<file path="src/rtl/fft_pkg.sv">
// Shared types and default sizing for the radix-2 FFT control slice.
package fft_pkg;

   typedef enum logic [1:0] {IDLE, ISSUE, DRAIN, DONE} fft_state_e;

   localparam int DEF_LOG_N     = 8;
   localparam int DEF_BFLY_LAT  = 4;
   localparam int DEF_ADDR_W    = DEF_LOG_N;
   localparam int DEF_TW_W      = DEF_LOG_N - 1;
   localparam int DEF_STAGE_W   = $clog2(DEF_LOG_N);

endpackage

</file>
<file path="src/rtl/fft_wb_delay.sv">
// Fixed-depth shift register that carries the read strobe/addresses forward
// to the cycle in which the butterfly result is ready for write-back.
module fft_wb_delay #(
   parameter int WIDTH = 17,
   parameter int DEPTH = 5
) (
   input  logic             clk,
   input  logic             rst,
   input  logic [WIDTH-1:0] din,
   output logic [WIDTH-1:0] dout
);

   logic [WIDTH-1:0] wb_p [DEPTH];

   always_ff @(posedge clk or posedge rst) begin
      if (rst) begin
         for (int i = 0; i < DEPTH; i++) wb_p[i] <= '0;
      end else begin
         wb_p[0] <= din;
         for (int i = 1; i < DEPTH; i++) wb_p[i] <= wb_p[i-1];
      end
   end

   assign dout = wb_p[DEPTH-1];

endmodule

</file>
<file path="src/rtl/fft_bfly_ctrl.sv">
// Radix-2 in-place FFT sequencer: walks every stage, issues one operand pair
// per cycle with its twiddle index, and emits the delayed write-back strobe.
module fft_bfly_ctrl
   import fft_pkg::*;
#(
   parameter int LOG_N    = DEF_LOG_N,
   parameter int BFLY_LAT = DEF_BFLY_LAT
) (
   input  logic                     clk,
   input  logic                     rst,
   input  logic                     start,
   input  logic                     inverse,
   output logic                     busy,
   output logic                     done,
   output logic [$clog2(LOG_N)-1:0] stage,
   output logic                     rd_en,
   output logic [LOG_N-1:0]         rd_addr_a,
   output logic [LOG_N-1:0]         rd_addr_b,
   output logic [LOG_N-2:0]         tw_addr,
   output logic                     wr_en,
   output logic [LOG_N-1:0]         wr_addr_a,
   output logic [LOG_N-1:0]         wr_addr_b
);

   localparam int ADDR_W  = LOG_N;
   localparam int TW_W    = LOG_N - 1;
   localparam int K_W     = LOG_N - 1;
   localparam int STAGE_W = $clog2(LOG_N);
   localparam int DRN_W   = $clog2(BFLY_LAT + 1);
   localparam int N_HALF  = 1 << (LOG_N - 1);

   fft_state_e         state_q, state_d;
   logic [STAGE_W-1:0] stage_q, stage_d;
   logic [K_W-1:0]     k_q, k_d;
   logic [DRN_W-1:0]   drn_q, drn_d;
   logic               inv_q, inv_d;

   logic [STAGE_W-1:0] lspan, shift;
   logic [ADDR_W-1:0]  span, k_ext, j_idx, grp, addr_a_d, addr_b_d;
   logic [TW_W-1:0]    tw_d;
   logic               issue_d;

   always_comb begin
      state_d = state_q;
      stage_d = stage_q;
      k_d     = k_q;
      drn_d   = drn_q;
      inv_d   = inv_q;
      unique case (state_q)
         IDLE: begin
            if (start) begin
               state_d = ISSUE;
               inv_d   = inverse;
               stage_d = '0;
               k_d     = '0;
            end
         end
         ISSUE: begin
            if (k_q == K_W'(N_HALF - 1)) begin
               state_d = DRAIN;
               drn_d   = '0;
            end else begin
               k_d = k_q + K_W'(1);
            end
         end
         // Hold off the next stage until the last result of this one has been written.
         DRAIN: begin
            if (drn_q == DRN_W'(BFLY_LAT)) begin
               if (stage_q == STAGE_W'(LOG_N - 1)) begin
                  state_d = DONE;
               end else begin
                  state_d = ISSUE;
                  stage_d = stage_q + STAGE_W'(1);
                  k_d     = '0;
               end
            end else begin
               drn_d = drn_q + DRN_W'(1);
            end
         end
         DONE: begin
            state_d = IDLE;
            stage_d = '0;
         end
         default: state_d = IDLE;
      endcase
   end

   // Addresses are built from the next-cycle stage/k so the registered outputs align with rd_en.
   always_comb begin
      if (inv_d) begin
         lspan = stage_d;
         shift = STAGE_W'(LOG_N - 1) - stage_d;
      end else begin
         lspan = STAGE_W'(LOG_N - 1) - stage_d;
         shift = stage_d;
      end
      span     = ADDR_W'(1) << lspan;
      k_ext    = ADDR_W'(k_d);
      j_idx    = k_ext & (span - ADDR_W'(1));
      grp      = k_ext >> lspan;
      addr_a_d = ((grp << lspan) << 1) | j_idx;
      addr_b_d = addr_a_d + span;
      tw_d     = TW_W'(j_idx) << shift;
      issue_d  = (state_d == ISSUE);
   end

   always_ff @(posedge clk or posedge rst) begin
      if (rst) begin
         state_q   <= IDLE;
         stage_q   <= '0;
         k_q       <= '0;
         drn_q     <= '0;
         inv_q     <= 1'b0;
         rd_en     <= 1'b0;
         rd_addr_a <= '0;
         rd_addr_b <= '0;
         tw_addr   <= '0;
         busy      <= 1'b0;
         done      <= 1'b0;
      end else begin
         state_q   <= state_d;
         stage_q   <= stage_d;
         k_q       <= k_d;
         drn_q     <= drn_d;
         inv_q     <= inv_d;
         rd_en     <= issue_d;
         rd_addr_a <= issue_d ? addr_a_d : '0;
         rd_addr_b <= issue_d ? addr_b_d : '0;
         tw_addr   <= issue_d ? tw_d : '0;
         busy      <= (state_d == ISSUE) || (state_d == DRAIN);
         done      <= (state_d == DONE);
      end
   end

   assign stage = stage_q;

   fft_wb_delay #(
      .WIDTH (1 + 2 * ADDR_W),
      .DEPTH (1 + BFLY_LAT)
   ) u_wb_delay (
      .clk  (clk),
      .rst  (rst),
      .din  ({rd_en, rd_addr_a, rd_addr_b}),
      .dout ({wr_en, wr_addr_a, wr_addr_b})
   );

endmodule

</file>
<file path="config.mk">
export PLATFORM = asap7
export DESIGN_NAME = fft_bfly_ctrl
export DESIGN_NICKNAME = d
export VERILOG_FILES = /design/src/rtl/fft_pkg.sv /design/src/rtl/fft_wb_delay.sv /design/src/rtl/fft_bfly_ctrl.sv
export SDC_FILE = /design/constraint.sdc
export NUM_CORES = 1
export LEC_CHECK = 0
export ABC_AREA = 1
export BUFFER_PORTS_ARGS = -buffer_cell BUFx3_ASAP7_75t_R
export CORE_MARGIN = 1
export CORE_UTILIZATION = 30
export CORNER = BC
export DETAILED_ROUTE_END_ITERATION = 6
export GPL_TIMING_DRIVEN = 0
export PLACE_DENSITY = 0.49
export SYNTH_ARGS = -nofsm -noshare
export SYNTH_HDL_FRONTEND = slang
export SYNTH_SLANG_ARGS = --single-unit
</file>
<file path="constraint.sdc">
# times in ps, capacitances in fF
create_clock -name clk -period 254 [get_ports clk]
set_input_delay 12.7 -clock clk [delete_from_list [all_inputs] [get_ports clk]]
set_output_delay 12.7 -clock clk [all_outputs]
set_load 1 [all_outputs]
</file>
==> results by group, run 1 <==
Cells and area
  • Sequential cell area in the final layout: 48.1 um2
  • Final standard cell count with taps included and fillers excluded: 906
  • Number of fill cells: 1318
  • Multi-input gate area: 23.4 um2
  • Synthesis-to-layout area growth: 31.2%
  • Total Nets Final: 777
  • Share of post-route cells with drive strength above 1: 27.6%
  • Share of the core filled with cells: 39.9%
  • Total inserted antenna cells: 0
  • Post-route cell area: 105 um2

Clocking
  • Clk Tree Root Cell: BUFx4_ASAP7_75t_R
  • Later-pin clock latency in the skew report: 62 ps
  • TritonCTS clock tree: built
  • H-tree lvl count: 4
  • Number of clock buffers inserted by TritonCTS: 17
  • Max Buffers Root-to-Sink: 2
  • Number of clock sinks: 127
  • Clock transition time at the flip-flop clock pins of the worst setup and hold paths: 13 ps

Timing
  • Measured slew at the worst slew-check pin: 89.1 ps
  • Fmax: 3.46 GHz
  • Minimum clock period after layout: 289 ps
  • Worst clock skew on the final layout: 4.16 ps
  • Post-Route Setup TNS: -452 ps
  • Headroom to the max-slew limit: 72.2%
  • Share of the cycle needed by the critical path after routing: 114%
  • Final worst slack: -34.9 ps
  • Unrepaired setup endpoints after global routing: yes
  • Final hold violations: 0
  • Number of setup violations in the final report: 19
  • Max-slew violations: 0

Power
  • Max rail drop VDD: 9.46 mV
  • Overall power: 3.17 mW
  • Pleak: 49.2 nW
  • Power Dens Cells: 30000 nW/um2

Worst setup path
  • Origin of the critical flop-to-flop path: state_q[0]
  • Reg-to-reg critical path endpoint: rd_addr_b[5]
  • Capturing element type of the critical path: flop
  • Required time reported for the critical path endpoint: 299 ps
  • Crit-path slowest cell: DFFASRHQNx1_ASAP7_75t_R
  • Worst stage delay on the critical path: 42 ps
  • Startpoint-to-endpoint class of the critical path: reg -> reg
  • FF-to-FF setup slack: -35 ps
  • Critical Path Sink: rd_addr_b[5]
  • Startpoint class of the critical path: flop
  • Crit path cell chain: BUFx6f > INVx6 > NOR2x2 > OAI21x1 > AOI21x1 > XOR2x2 > BUFx3 > NAND2x1 > NOR2x1 > NOR2x1 > OAI21x1 > OAI21x1 > NAND2x1 > AOI21x1 > AOI21x1
  • Crit path from: state_q[0]
  • Cell count of the worst reg-to-reg path: 15
  • Signal arrival time at the worst endpoint: 334 ps
  • Top fanout value on the critical path: 6

Hold path
  • Worst hold-check path type: in -> async

Global route
  • Total global routing track utilization: 5.15%
  • Maximum number of pins on one net before global-route repair: 63
  • Number of global-route vias before repair: 4757
  • Total global routing overflow: 0
  • Global-route wire length before repair: 2.24 mm

Yosys
  • Number of distinct library cell variants in the gate-level netlist after synthesis: 37
  • Cells after synthesis: 523
  • Register bit total from synthesis: 127
  • Area of the mapped netlist: 80.4 um2
  • Share of synthesized registers carrying an async set or reset: 100%
  • Post-synthesis cell type with the largest combined area: DFFASRHQNx1_ASAP7_75t_R
  • Share of the yosys chip area belonging to registers: 59.9%
  • Cell types with the largest area share after synthesis: DFFASRHQNx1_ASAP7_75t_R (60%), INVx1_ASAP7_75t_R (8.0%), AOI21x1_ASAP7_75t_R (5.5%), NAND2x1_ASAP7_75t_R (5.1%), OAI21x1_ASAP7_75t_R (4.2%)
  • Main synth FF type: DFFASRHQNx1_ASAP7_75t_R
  • Syn avg cell area: 0.154 um2
  • Area share of the largest cell type after synthesis: 59.9%
  • Cell with the most instances after synthesis: INVx1_ASAP7_75t_R
  • Top cell types by occurrence after synthesis: INVx1_ASAP7_75t_R (147), DFFASRHQNx1_ASAP7_75t_R (127), NAND2x1_ASAP7_75t_R (47), AOI21x1_ASAP7_75t_R (38), NOR2x1_ASAP7_75t_R (36)
  • Synthesis warning total: 1

Placed design
  • Weighted congestion at the end of routability-driven global placement: 0.523
  • Quantity of I/O buffers inserted on ports: 49
  • Area after DPL: 94.4 um2
  • DPL Wire Length: 955 um
  • Number of placed instances with taps included: 820

Die
  • Standard cell core area: 264 um2
  • Die footprint: 338 um2
  • Std-Cell Rows: 60
  • Horizontal die dimension: 18.4 um
  • Initial Util: 30.4%
  • # IOs: 50
  • Y dimension of the die: 18.4 um

Routing
  • Detailed-route wire length per cell: 1.46 um
  • Antenna violation net count after detailed routing: 0
  • Overall routed net length: 1.32 mm
  • # DRC: 0
  • Detailed-route via count: 4784
  • Avg Vias per Cell: 5.28
  • Iteration-0 DRC count of the detailed router: 129
  • Number of detailed-route iterations in the first pass: 3

Run status
  • Outcome: complete, but fails checks
  • Violated checks: setup timing

Job
  • Max cap viols: 0
area by class of cell:
type | instances | area share, %
Inverter | 152 | 6.61
Timing Repair Buffer | 105 | 9.30
Tie cell | 127 | 5.27
Buffer | 27 | 2.36
Multi-Input combinational cell | 216 | 22.2
Tap cell | 120 | 3.32
Clock inverter | 13 | 1.80
Clock buffer | 19 | 3.48
Sequential cell | 127 | 45.6
critical path, delay by kind of cell (launching register included):
kind                   cells  cell delay, ps
AO/OA/AOI/OAI              6              82
buffers and inverters      3              42
AND/OR/NAND/NOR            5              67
flip-flops                 1              42
XOR/XNOR                   1              35
sequential cells by signal (all words and copies together), names as in the netlist, 2 cells and up:
register	count
u_wb_delay.wb_p	68
u_wb_delay.dout	17
rd_addr_a	8
rd_addr_b	8
k_q	7
tw_addr	7
drn_q	3
stage	3
state_q	2
timing repair:
action                                 in CTS  in global routing
resized for setup                          15                  2
setup buffers                              42                  5
setup endpoints to repair                  25                 21
endpoints found under the hold margin      46                  0
pin swaps                                  34                  8
hold buffers                                7                  0
worst min path at each step:
| stage | endpoint | cells after the start |
|---|---|---|
| 2_1_floorplan | stage[2] | 3 |
| 3_3_place_gp | u_wb_delay.wb_p[37] | 1 |
| 3_5_place_dp | u_wb_delay.dout[16] | 2 |
| 4_1_cts | u_wb_delay.dout[3] | 6 |
| 5_1_grt | u_wb_delay.dout[3] | 6 |
| 6_report | u_wb_delay.dout[3] | 6 |
per-stage QoR:
stage / hold WS (ps) / worst slack (ps)
6_report: 3.13 / -34.9
5_1_grt: 2.16 / -44.8
4_1_cts: 1.45 / -30.6
3_5_place_dp: 27.8 / -61.6
3_3_place_gp: 30.9 / -69.9
2_1_floorplan: 28.0 / -33.9
metal layers:
metal	part of all wire (%)	vias to the layer above	wire length (um)	global-route usage, %
M1	-	1890	-	-
M2	36	2705	471	10.1
M3	57	152	747	11.7
M4	5.4	37	71	1.72
M5	2.3	0	30	1.53
M6	0	0	0	0
M7	0	-	0	0
layout by cell type (no fill, tap or decap), types with 2 or more instances in the layout:
master	synthesis	layout
AO21x1_ASAP7_75t_R	8	7
BUFx6f_ASAP7_75t_R	1	7
NOR3x1_ASAP7_75t_R	4	3
NAND2x2_ASAP7_75t_R	4	7
NOR2x1_ASAP7_75t_R	36	33
BUFx10_ASAP7_75t_R	0	16
INVx2_ASAP7_75t_R	2	6
CKINVDCx6p67_ASAP7_75t_R	0	2
AND2x2_ASAP7_75t_R	11	11
INVx1_ASAP7_75t_R	147	141
OAI21x1_ASAP7_75t_R	29	29
AOI21x1_ASAP7_75t_R	38	38
DFFASRHQNx1_ASAP7_75t_R	127	127
INVx6_ASAP7_75t_R	2	2
AO32x1_ASAP7_75t_R	2	2
BUFx4f_ASAP7_75t_R	2	2
NOR2x2_ASAP7_75t_R	4	7
BUFx2_ASAP7_75t_R	19	27
AND3x1_ASAP7_75t_R	9	9
XOR2x2_ASAP7_75t_R	4	4
AO22x1_ASAP7_75t_R	2	2
TIEHIx1_ASAP7_75t_R	1	127
INVx3_ASAP7_75t_R	1	8
OA21x2_ASAP7_75t_R	5	5
NAND3x1_ASAP7_75t_R	3	3
NAND2x1_ASAP7_75t_R	47	44
BUFx3_ASAP7_75t_R	2	93
BUFx16f_ASAP7_75t_R	0	2
INVx5_ASAP7_75t_R	0	5
AO21x2_ASAP7_75t_R	1	2
cells by family after synthesis:
group | Yosys count | share of synthesized area (%)
AO/OA/AOI/OAI | 88 | 12.6
XOR/XNOR | 5 | 0.997
buffers and inverters | 179 | 11.5
flip-flops | 127 | 59.9
other | 1 | 0.0544
AND/OR/NAND/NOR | 123 | 14.9
report_power, final:
part,total [mW],internal (mW),leakage [nW],switching (mW)
sequential,1.16,1.07,14.2,0.0934
combinational,1.21,0.545,30.5,0.667
clock,0.793,0.440,4.46,0.353
total,3.17,2.05,49.2,1.11
Note: power is estimated with default switching activity, not from simulation.
==> run 2: changes to the inputs <==
PLACE_DENSITY = 0.48   (was 0.49)
clock period = 270 ps   (was 254 ps; I/O delays follow)
==> run 2 against run 1 <==
  * The run ends with hold timing, setup timing unresolved
  * Final cell count down 0.22%
  * Clock power down 0.9%
  * Clock-buffer cell count decreased by 1
  * Sequential cell count is the same
  * Combinational power shrank 7%
  * Sequential share of layout area fell by 0.43 points
  * Setup slack better by 18 ps
  * First-iteration DRC count shrank 17%
  * Die area unchanged
  * Wire length fell by 2.0%
  * Via count shrank 1.3%
  * Highest routed layer unchanged
==> results by group, run 2 (synthesis gave the netlist of run 1 again) <==
Placed design
  • DPL Wire Length: 952 um
  • Quantity of I/O buffers inserted on ports: 49
  • Number of placed instances with taps included: 820
  • Weighted congestion at the end of routability-driven global placement: 0.531
  • Area after DPL: 94.4 um2

Timing
  • Smallest hold slack: -1.33 ps
  • Measured slew at the worst slew-check pin: 79.1 ps
  • Final hold violations: 3
  • Number of setup violations in the final report: 15
  • Share of the cycle needed by the critical path after routing: 106%
  • Minimum clock period after layout: 287 ps
  • Headroom to the max-slew limit: 75.3%
  • Unrepaired setup endpoints after global routing: yes
  • Fmax: 3.49 GHz
  • Worst clock skew on the final layout: 4.69 ps
  • Max-slew violations: 0
  • Final worst slack: -16.5 ps

Worst setup path
  • Top fanout value on the critical path: 6
  • Startpoint-to-endpoint class of the critical path: reg -> reg
  • Startpoint class of the critical path: flop
  • Reg-to-reg critical path endpoint: tw_addr[4]
  • Crit path from: state_q[0]
  • Required time reported for the critical path endpoint: 316 ps
  • FF-to-FF setup slack: -17 ps
  • Cell count of the worst reg-to-reg path: 14
  • Origin of the critical flop-to-flop path: state_q[0]
  • Critical Path Sink: tw_addr[4]
  • Capturing element type of the critical path: flop
  • Signal arrival time at the worst endpoint: 332 ps

Die
  • Horizontal die dimension: 18.4 um
  • Die footprint: 338 um2
  • # IOs: 50
  • Standard cell core area: 264 um2
  • Y dimension of the die: 18.4 um
  • Std-Cell Rows: 60
  • Initial Util: 30.4%

Cells and area
  • Number of fill cells: 1263
  • Post-route cell area: 106 um2
  • Most flop-heavy register: u_wb_delay.wb_p
  • Multi-input gate area: 23.5 um2
  • Sequential cell area in the final layout: 48.1 um2
  • Synthesis-to-layout area growth: 32.4%
  • Flip-flop count of the largest register after layout: 68
  • Total inserted antenna cells: 0
  • Share of post-route cells with drive strength above 1: 27.3%
  • Share of the core filled with cells: 40.3%
  • Most frequent cells in the layout: INVx1_ASAP7_75t_R (144), DFFASRHQNx1_ASAP7_75t_R (127), TIEHIx1_ASAP7_75t_R (127)
  • Final standard cell count with taps included and fillers excluded: 904
  • Commonest non-fill, non-tap cell in the layout: INVx1_ASAP7_75t_R
  • Total Nets Final: 775

Routing
  • Avg Vias per Cell: 5.22
  • Detailed-route wire length per cell: 1.43 um
  • Number of detailed-route iterations in the first pass: 3
  • Overall routed net length: 1.30 mm
  • # DRC: 0
  • Antenna violation net count after detailed routing: 0
  • Iteration-0 DRC count of the detailed router: 107
  • Detailed-route via count: 4722

Clocking
  • Clk Tree Root Cell: BUFx4_ASAP7_75t_R
  • Number of clock buffers inserted by TritonCTS: 17
  • H-tree lvl count: 4
  • Max Buffers Root-to-Sink: 2
  • Clock transition time at the flip-flop clock pins of the worst setup and hold paths: 13 ps
  • Number of clock sinks: 127
  • TritonCTS clock tree: built
  • Later-pin clock latency in the skew report: 62 ps

Run status
  • Outcome: complete, but fails checks
  • Violated checks: hold timing, setup timing

Global route
  • Total global routing track utilization: 5.07%
  • Total global routing overflow: 0
  • Number of global-route vias before repair: 4681
  • Global-route wire length before repair: 2.21 mm
  • Maximum number of pins on one net before global-route repair: 59

Power
  • Internal power: 1.93 mW
  • Pleak: 49.6 nW
  • Max rail drop VDD: 9.19 mV
  • Switching Power: 1.08 mW
  • Overall power: 3.01 mW
  • Relative contribution of the clock network to total power: 26.1%
  • Sw Ratio: 35.7%
  • Comb power frac: 37.6%
  • Sequential group share of total power: 36.3%
  • Power Dens Cells: 28300 nW/um2

Hold path
  • Worst hold-check path type: in -> async

Job
  • Max cap viols: 0
## run 2: per-layer routing
metal,wire (um),share of wire (%),GRT usage [%]
M4,67,5.2,1.60
M7,0,0,0
M2,461,36,9.98
M5,33,2.5,1.56
M6,0,0,0
M3,732,57,11.5
## run 2: power groups by stage
stage / logic [mW] / registers (mW) / clock network, mW
floorplan: 0.770 / 1.11 / 0
global placement: 0.982 / 1.12 / 0
detailed placement: 0.993 / 1.12 / 0
CTS: 1.12 / 1.10 / 0.798
global route: 1.20 / 1.11 / 0.822
finish: 1.13 / 1.09 / 0.786
## run 2: how the worst min path moves through the flow
stage / end / depth (start not counted) / slack [ps]
after floorplan: stage[2] / 3 / 29
after global placement: u_wb_delay.wb_p[47] / 1 / 31
after detailed placement: u_wb_delay.dout[8] / 2 / 27
after CTS: stage[0] / 6 / 0.7
after global routing: u_wb_delay.wb_p[33] / 6 / 0.9
final: u_wb_delay.dout[3] / 6 / -1
## run 2: timing repair
action,4_1_cts,5_1_grt
pin swaps,33,11
endpoints found under the hold margin,63,0
setup buffers,40,3
hold buffers,9,0
resized for setup,11,4
setup endpoints to repair,20,16
## run 2: cell type report
class	count	share of cell area (%)
well taps	120	3.29
flip-flops and latches	127	45.2
tie cells	127	5.22
multi-input cells	216	22.1
inverters	152	6.50
plain buffers	27	2.31
clock inverters	14	2.86
clock buffers	18	3.38
repair buffers	103	9.16
## run 2: per-stage QoR
step / TNS (ps) / setup WS, ps
after CTS: -149 / -14.6
after global placement: -6181 / -55.1
final: -191 / -16.5
after global routing: -384 / -30.7
after detailed placement: -603 / -46.5
after floorplan: -178 / -17.9
## run 2: critical path: stages, from the launching register on
cell and delay [ps]:
DFFASRHQNx1_ASAP7_75t_R 42, BUFx6f_ASAP7_75t_R 17, INVx6_ASAP7_75t_R 7, NOR2x2_ASAP7_75t_R 14, OAI21x1_ASAP7_75t_R 16, AOI21x1_ASAP7_75t_R 17, XOR2x2_ASAP7_75t_R 35, BUFx12f_ASAP7_75t_R 18
BUFx3_ASAP7_75t_R 13, BUFx6f_ASAP7_75t_R 12, NOR2x2_ASAP7_75t_R 8, OA21x2_ASAP7_75t_R 17, AO21x1_ASAP7_75t_R 17, AO22x1_ASAP7_75t_R 18, OA21x2_ASAP7_75t_R 15
==> run 3: changes to the inputs <==
PLACE_DENSITY = 0.55   (was 0.48)
==> run 3 against run 2 <==
  * The run ends with setup timing unresolved
  * Worst hold slack better by 4.4 ps
  * Register-to-register slack worse by 6 ps
  * Clock-buffer cell count unchanged
  * Largest cell class unchanged
  * Largest power group unchanged
==> results by group, run 3 (synthesis gave the netlist of run 1 again) <==
Power
  • Overall power: 2.94 mW
  • Power Dens Cells: 28200 nW/um2
  • Pleak: 47.4 nW
  • Max rail drop VDD: 11.3 mV

Timing
  • Share of the cycle needed by the critical path after routing: 108%
  • Measured slew at the worst slew-check pin: 127 ps
  • Worst clock skew on the final layout: 3.97 ps
  • Fmax: 3.42 GHz
  • Number of setup violations in the final report: 16
  • Final worst slack: -22.7 ps
  • Post-Route Setup TNS: -218 ps
  • Minimum clock period after layout: 293 ps
  • Final hold violations: 0
  • Headroom to the max-slew limit: 60.3%
  • Max-slew violations: 0
  • Unrepaired setup endpoints after global routing: yes

Cells and area
  • Flip-flop count of the largest register after layout: 68
  • Commonest non-fill, non-tap cell in the layout: INVx1_ASAP7_75t_R
  • Total inserted antenna cells: 0
  • Most flop-heavy register: u_wb_delay.wb_p
  • Number of fill cells: 1308
  • Total Nets Final: 763
  • Most frequent cells in the layout: INVx1_ASAP7_75t_R (143), DFFASRHQNx1_ASAP7_75t_R (127), TIEHIx1_ASAP7_75t_R (127)
  • Share of post-route cells with drive strength above 1: 25.5%
  • Synthesis-to-layout area growth: 29.7%

Worst setup path
  • Top fanout value on the critical path: 7
  • Crit-path slowest cell: DFFASRHQNx1_ASAP7_75t_R
  • Startpoint-to-endpoint class of the critical path: reg -> reg
  • Largest delay share family, worst path: compound AO/OA/AOI/OAI gates
  • Signal arrival time at the worst endpoint: 338 ps
  • Crit-path most repeated cell: AOI21x1_ASAP7_75t_R
  • Count of buffering cells on the critical path with inverters included: 3
  • Startpoint class of the critical path: flop
  • Crit path cell chain: BUFx6f > INVx6 > NOR2x2 > OAI21x1 > AOI21x1 > XOR2x2 > BUFx12f > NAND2x2 > AOI21x1 > OAI21x1 > AOI21x1 > NAND2x1 > NAND2x2 > AOI21x1 > AOI21x1
  • Capturing element type of the critical path: flop
  • Worst stage delay on the critical path: 42 ps
  • Required time reported for the critical path endpoint: 315 ps

Die
  • # IOs: 50
  • Die footprint: 338 um2
  • Std-Cell Rows: 60
  • Horizontal die dimension: 18.4 um
  • Initial Util: 30.4%
  • Y dimension of the die: 18.4 um
  • Standard cell core area: 264 um2

Routing
  • Avg Vias per Cell: 5.26
  • Overall routed net length: 1.29 mm
  • Number of detailed-route iterations in the first pass: 4
  • Antenna violation net count after detailed routing: 0
  • Iteration-0 DRC count of the detailed router: 116
  • # DRC: 0
  • Detailed-route wire length per cell: 1.44 um
  • Detailed-route via count: 4694

Clocking
  • TritonCTS clock tree: built
  • H-tree lvl count: 4
  • Later-pin clock latency in the skew report: 62 ps
  • Clk Tree Root Cell: BUFx4_ASAP7_75t_R
  • Max Buffers Root-to-Sink: 2
  • Number of clock buffers inserted by TritonCTS: 17
  • Number of clock sinks: 127
  • Clock transition time at the flip-flop clock pins of the worst setup and hold paths: 13 ps

Global route
  • Total global routing overflow: 0
  • Peak-usage layer in the global routing report: M2
  • M3 layer usage reported by global route: 10.3%
  • Number of global-route vias before repair: 4309
  • GR Layer Usage M2: 10.5%
  • Global-route wire length before repair: 2.11 mm
  • Total global routing track utilization: 4.89%
  • Global routing M4 resource utilization: 1.59%
  • Maximum number of pins on one net before global-route repair: 49

Placed design
  • Weighted congestion at the end of routability-driven global placement: 0.548
  • Post-place setup slack: -45.1 ps
  • Quantity of I/O buffers inserted on ports: 49
  • DPL Wire Length: 930 um

Run status
  • Outcome: complete, but fails checks
  • Violated checks: setup timing

Job
  • Max cap viols: 0

Hold path
  • Worst hold-check path type: in -> async
==> run 3: cell types whose count changed in the layout (fill, tap and decap cells not counted), moves of 2 or more <==
cell | before | now
BUFx3_ASAP7_75t_R | 87 | 78
BUFx6f_ASAP7_75t_R | 9 | 5
NAND2x1_ASAP7_75t_R | 43 | 47
NAND2x2_ASAP7_75t_R | 8 | 4
INVx2_ASAP7_75t_R | 3 | 5
INVx3_ASAP7_75t_R | 3 | 5
INVx4_ASAP7_75t_R | 2 | 0
NOR2x1_ASAP7_75t_R | 31 | 33
NOR2x2_ASAP7_75t_R | 9 | 7
==> run 3: final cells by class <==
| class | instances | area, um2 | area share, % |
|---|---|---|---|
| clock inverters | 14 | 2.55 | 2.45 |
| clock buffers | 18 | 3.44 | 3.30 |
| inverters | 152 | 6.93 | 6.64 |
| plain buffers | 27 | 2.43 | 2.34 |
| repair buffers | 91 | 8.53 | 8.18 |
| well taps | 120 | 3.50 | 3.36 |
| tie cells | 127 | 5.55 | 5.33 |
| flip-flops and latches | 127 | 48.1 | 46.2 |
| multi-input cells | 216 | 23.2 | 22.2 |
==> run 3: final timing paths <==
check | to | start | slack [ps] | depth (start not counted)
hold reg to reg | u_wb_delay.dout[8] | u_wb_delay.wb_p[25] | 27 | 1
setup / recovery | rd_addr_b[7] | state_q[0] | -23 | 15
max in group asynchronous | rd_addr_a[3] | rst | 204 | 6
setup reg to reg | rd_addr_b[7] | state_q[0] | -23 | 15
hold / removal | u_wb_delay.wb_p[23] | rst | 3 | 6
min in group clk | stage[2] | start | 5 | 6
==> run 3: through the flow <==
stage / util (%) / instance area [um2] / hold slack (ps) / std cells
2_1_floorplan: - / 85.9 / 28.8 / 649
4_1_cts: 39.5 / 104 / 1.42 / 892
3_3_place_gp: 35.5 / 93.7 / 30.9 / 818
3_5_place_dp: 35.7 / 94.4 / 31.1 / 820
6_report: 39.5 / 104 / 3.07 / 892
5_1_grt: 39.5 / 104 / 4.55 / 892
==> run 3: repair_timing <==
item,4_1_cts,5_1_grt
pin swaps,19,4
endpoints found under the hold margin,40,0
setup endpoints to repair,20,19
hold buffers,9,0
setup buffers,31,0
gates resized for setup,6,1
==> run 3: layer usage <==
metal | part of all wire [%] | routed length, um
M2 | 39 | 508
M3 | 53 | 686
M4 | 4.9 | 63
M5 | 2.3 | 29
M6 | 0 | 0
M7 | 0 | 0
==> run 3: worst reg2reg max path, delay by kind of cell, from the launching register on <==
family	cells	stage delay [ps]
AOI/OAI and AO/OA	7	101
and+or+nand+nor	4	47
DFF	1	42
buffers and inverters	3	44
xor gates and xnor gates	1	41
==> run 3: power breakdown <==
group	internal, mW	total, mW	switching, mW
registers	1.00	1.09	0.0881
logic	0.483	1.10	0.613
clock network	0.397	0.752	0.355
total	1.88	2.94	1.06
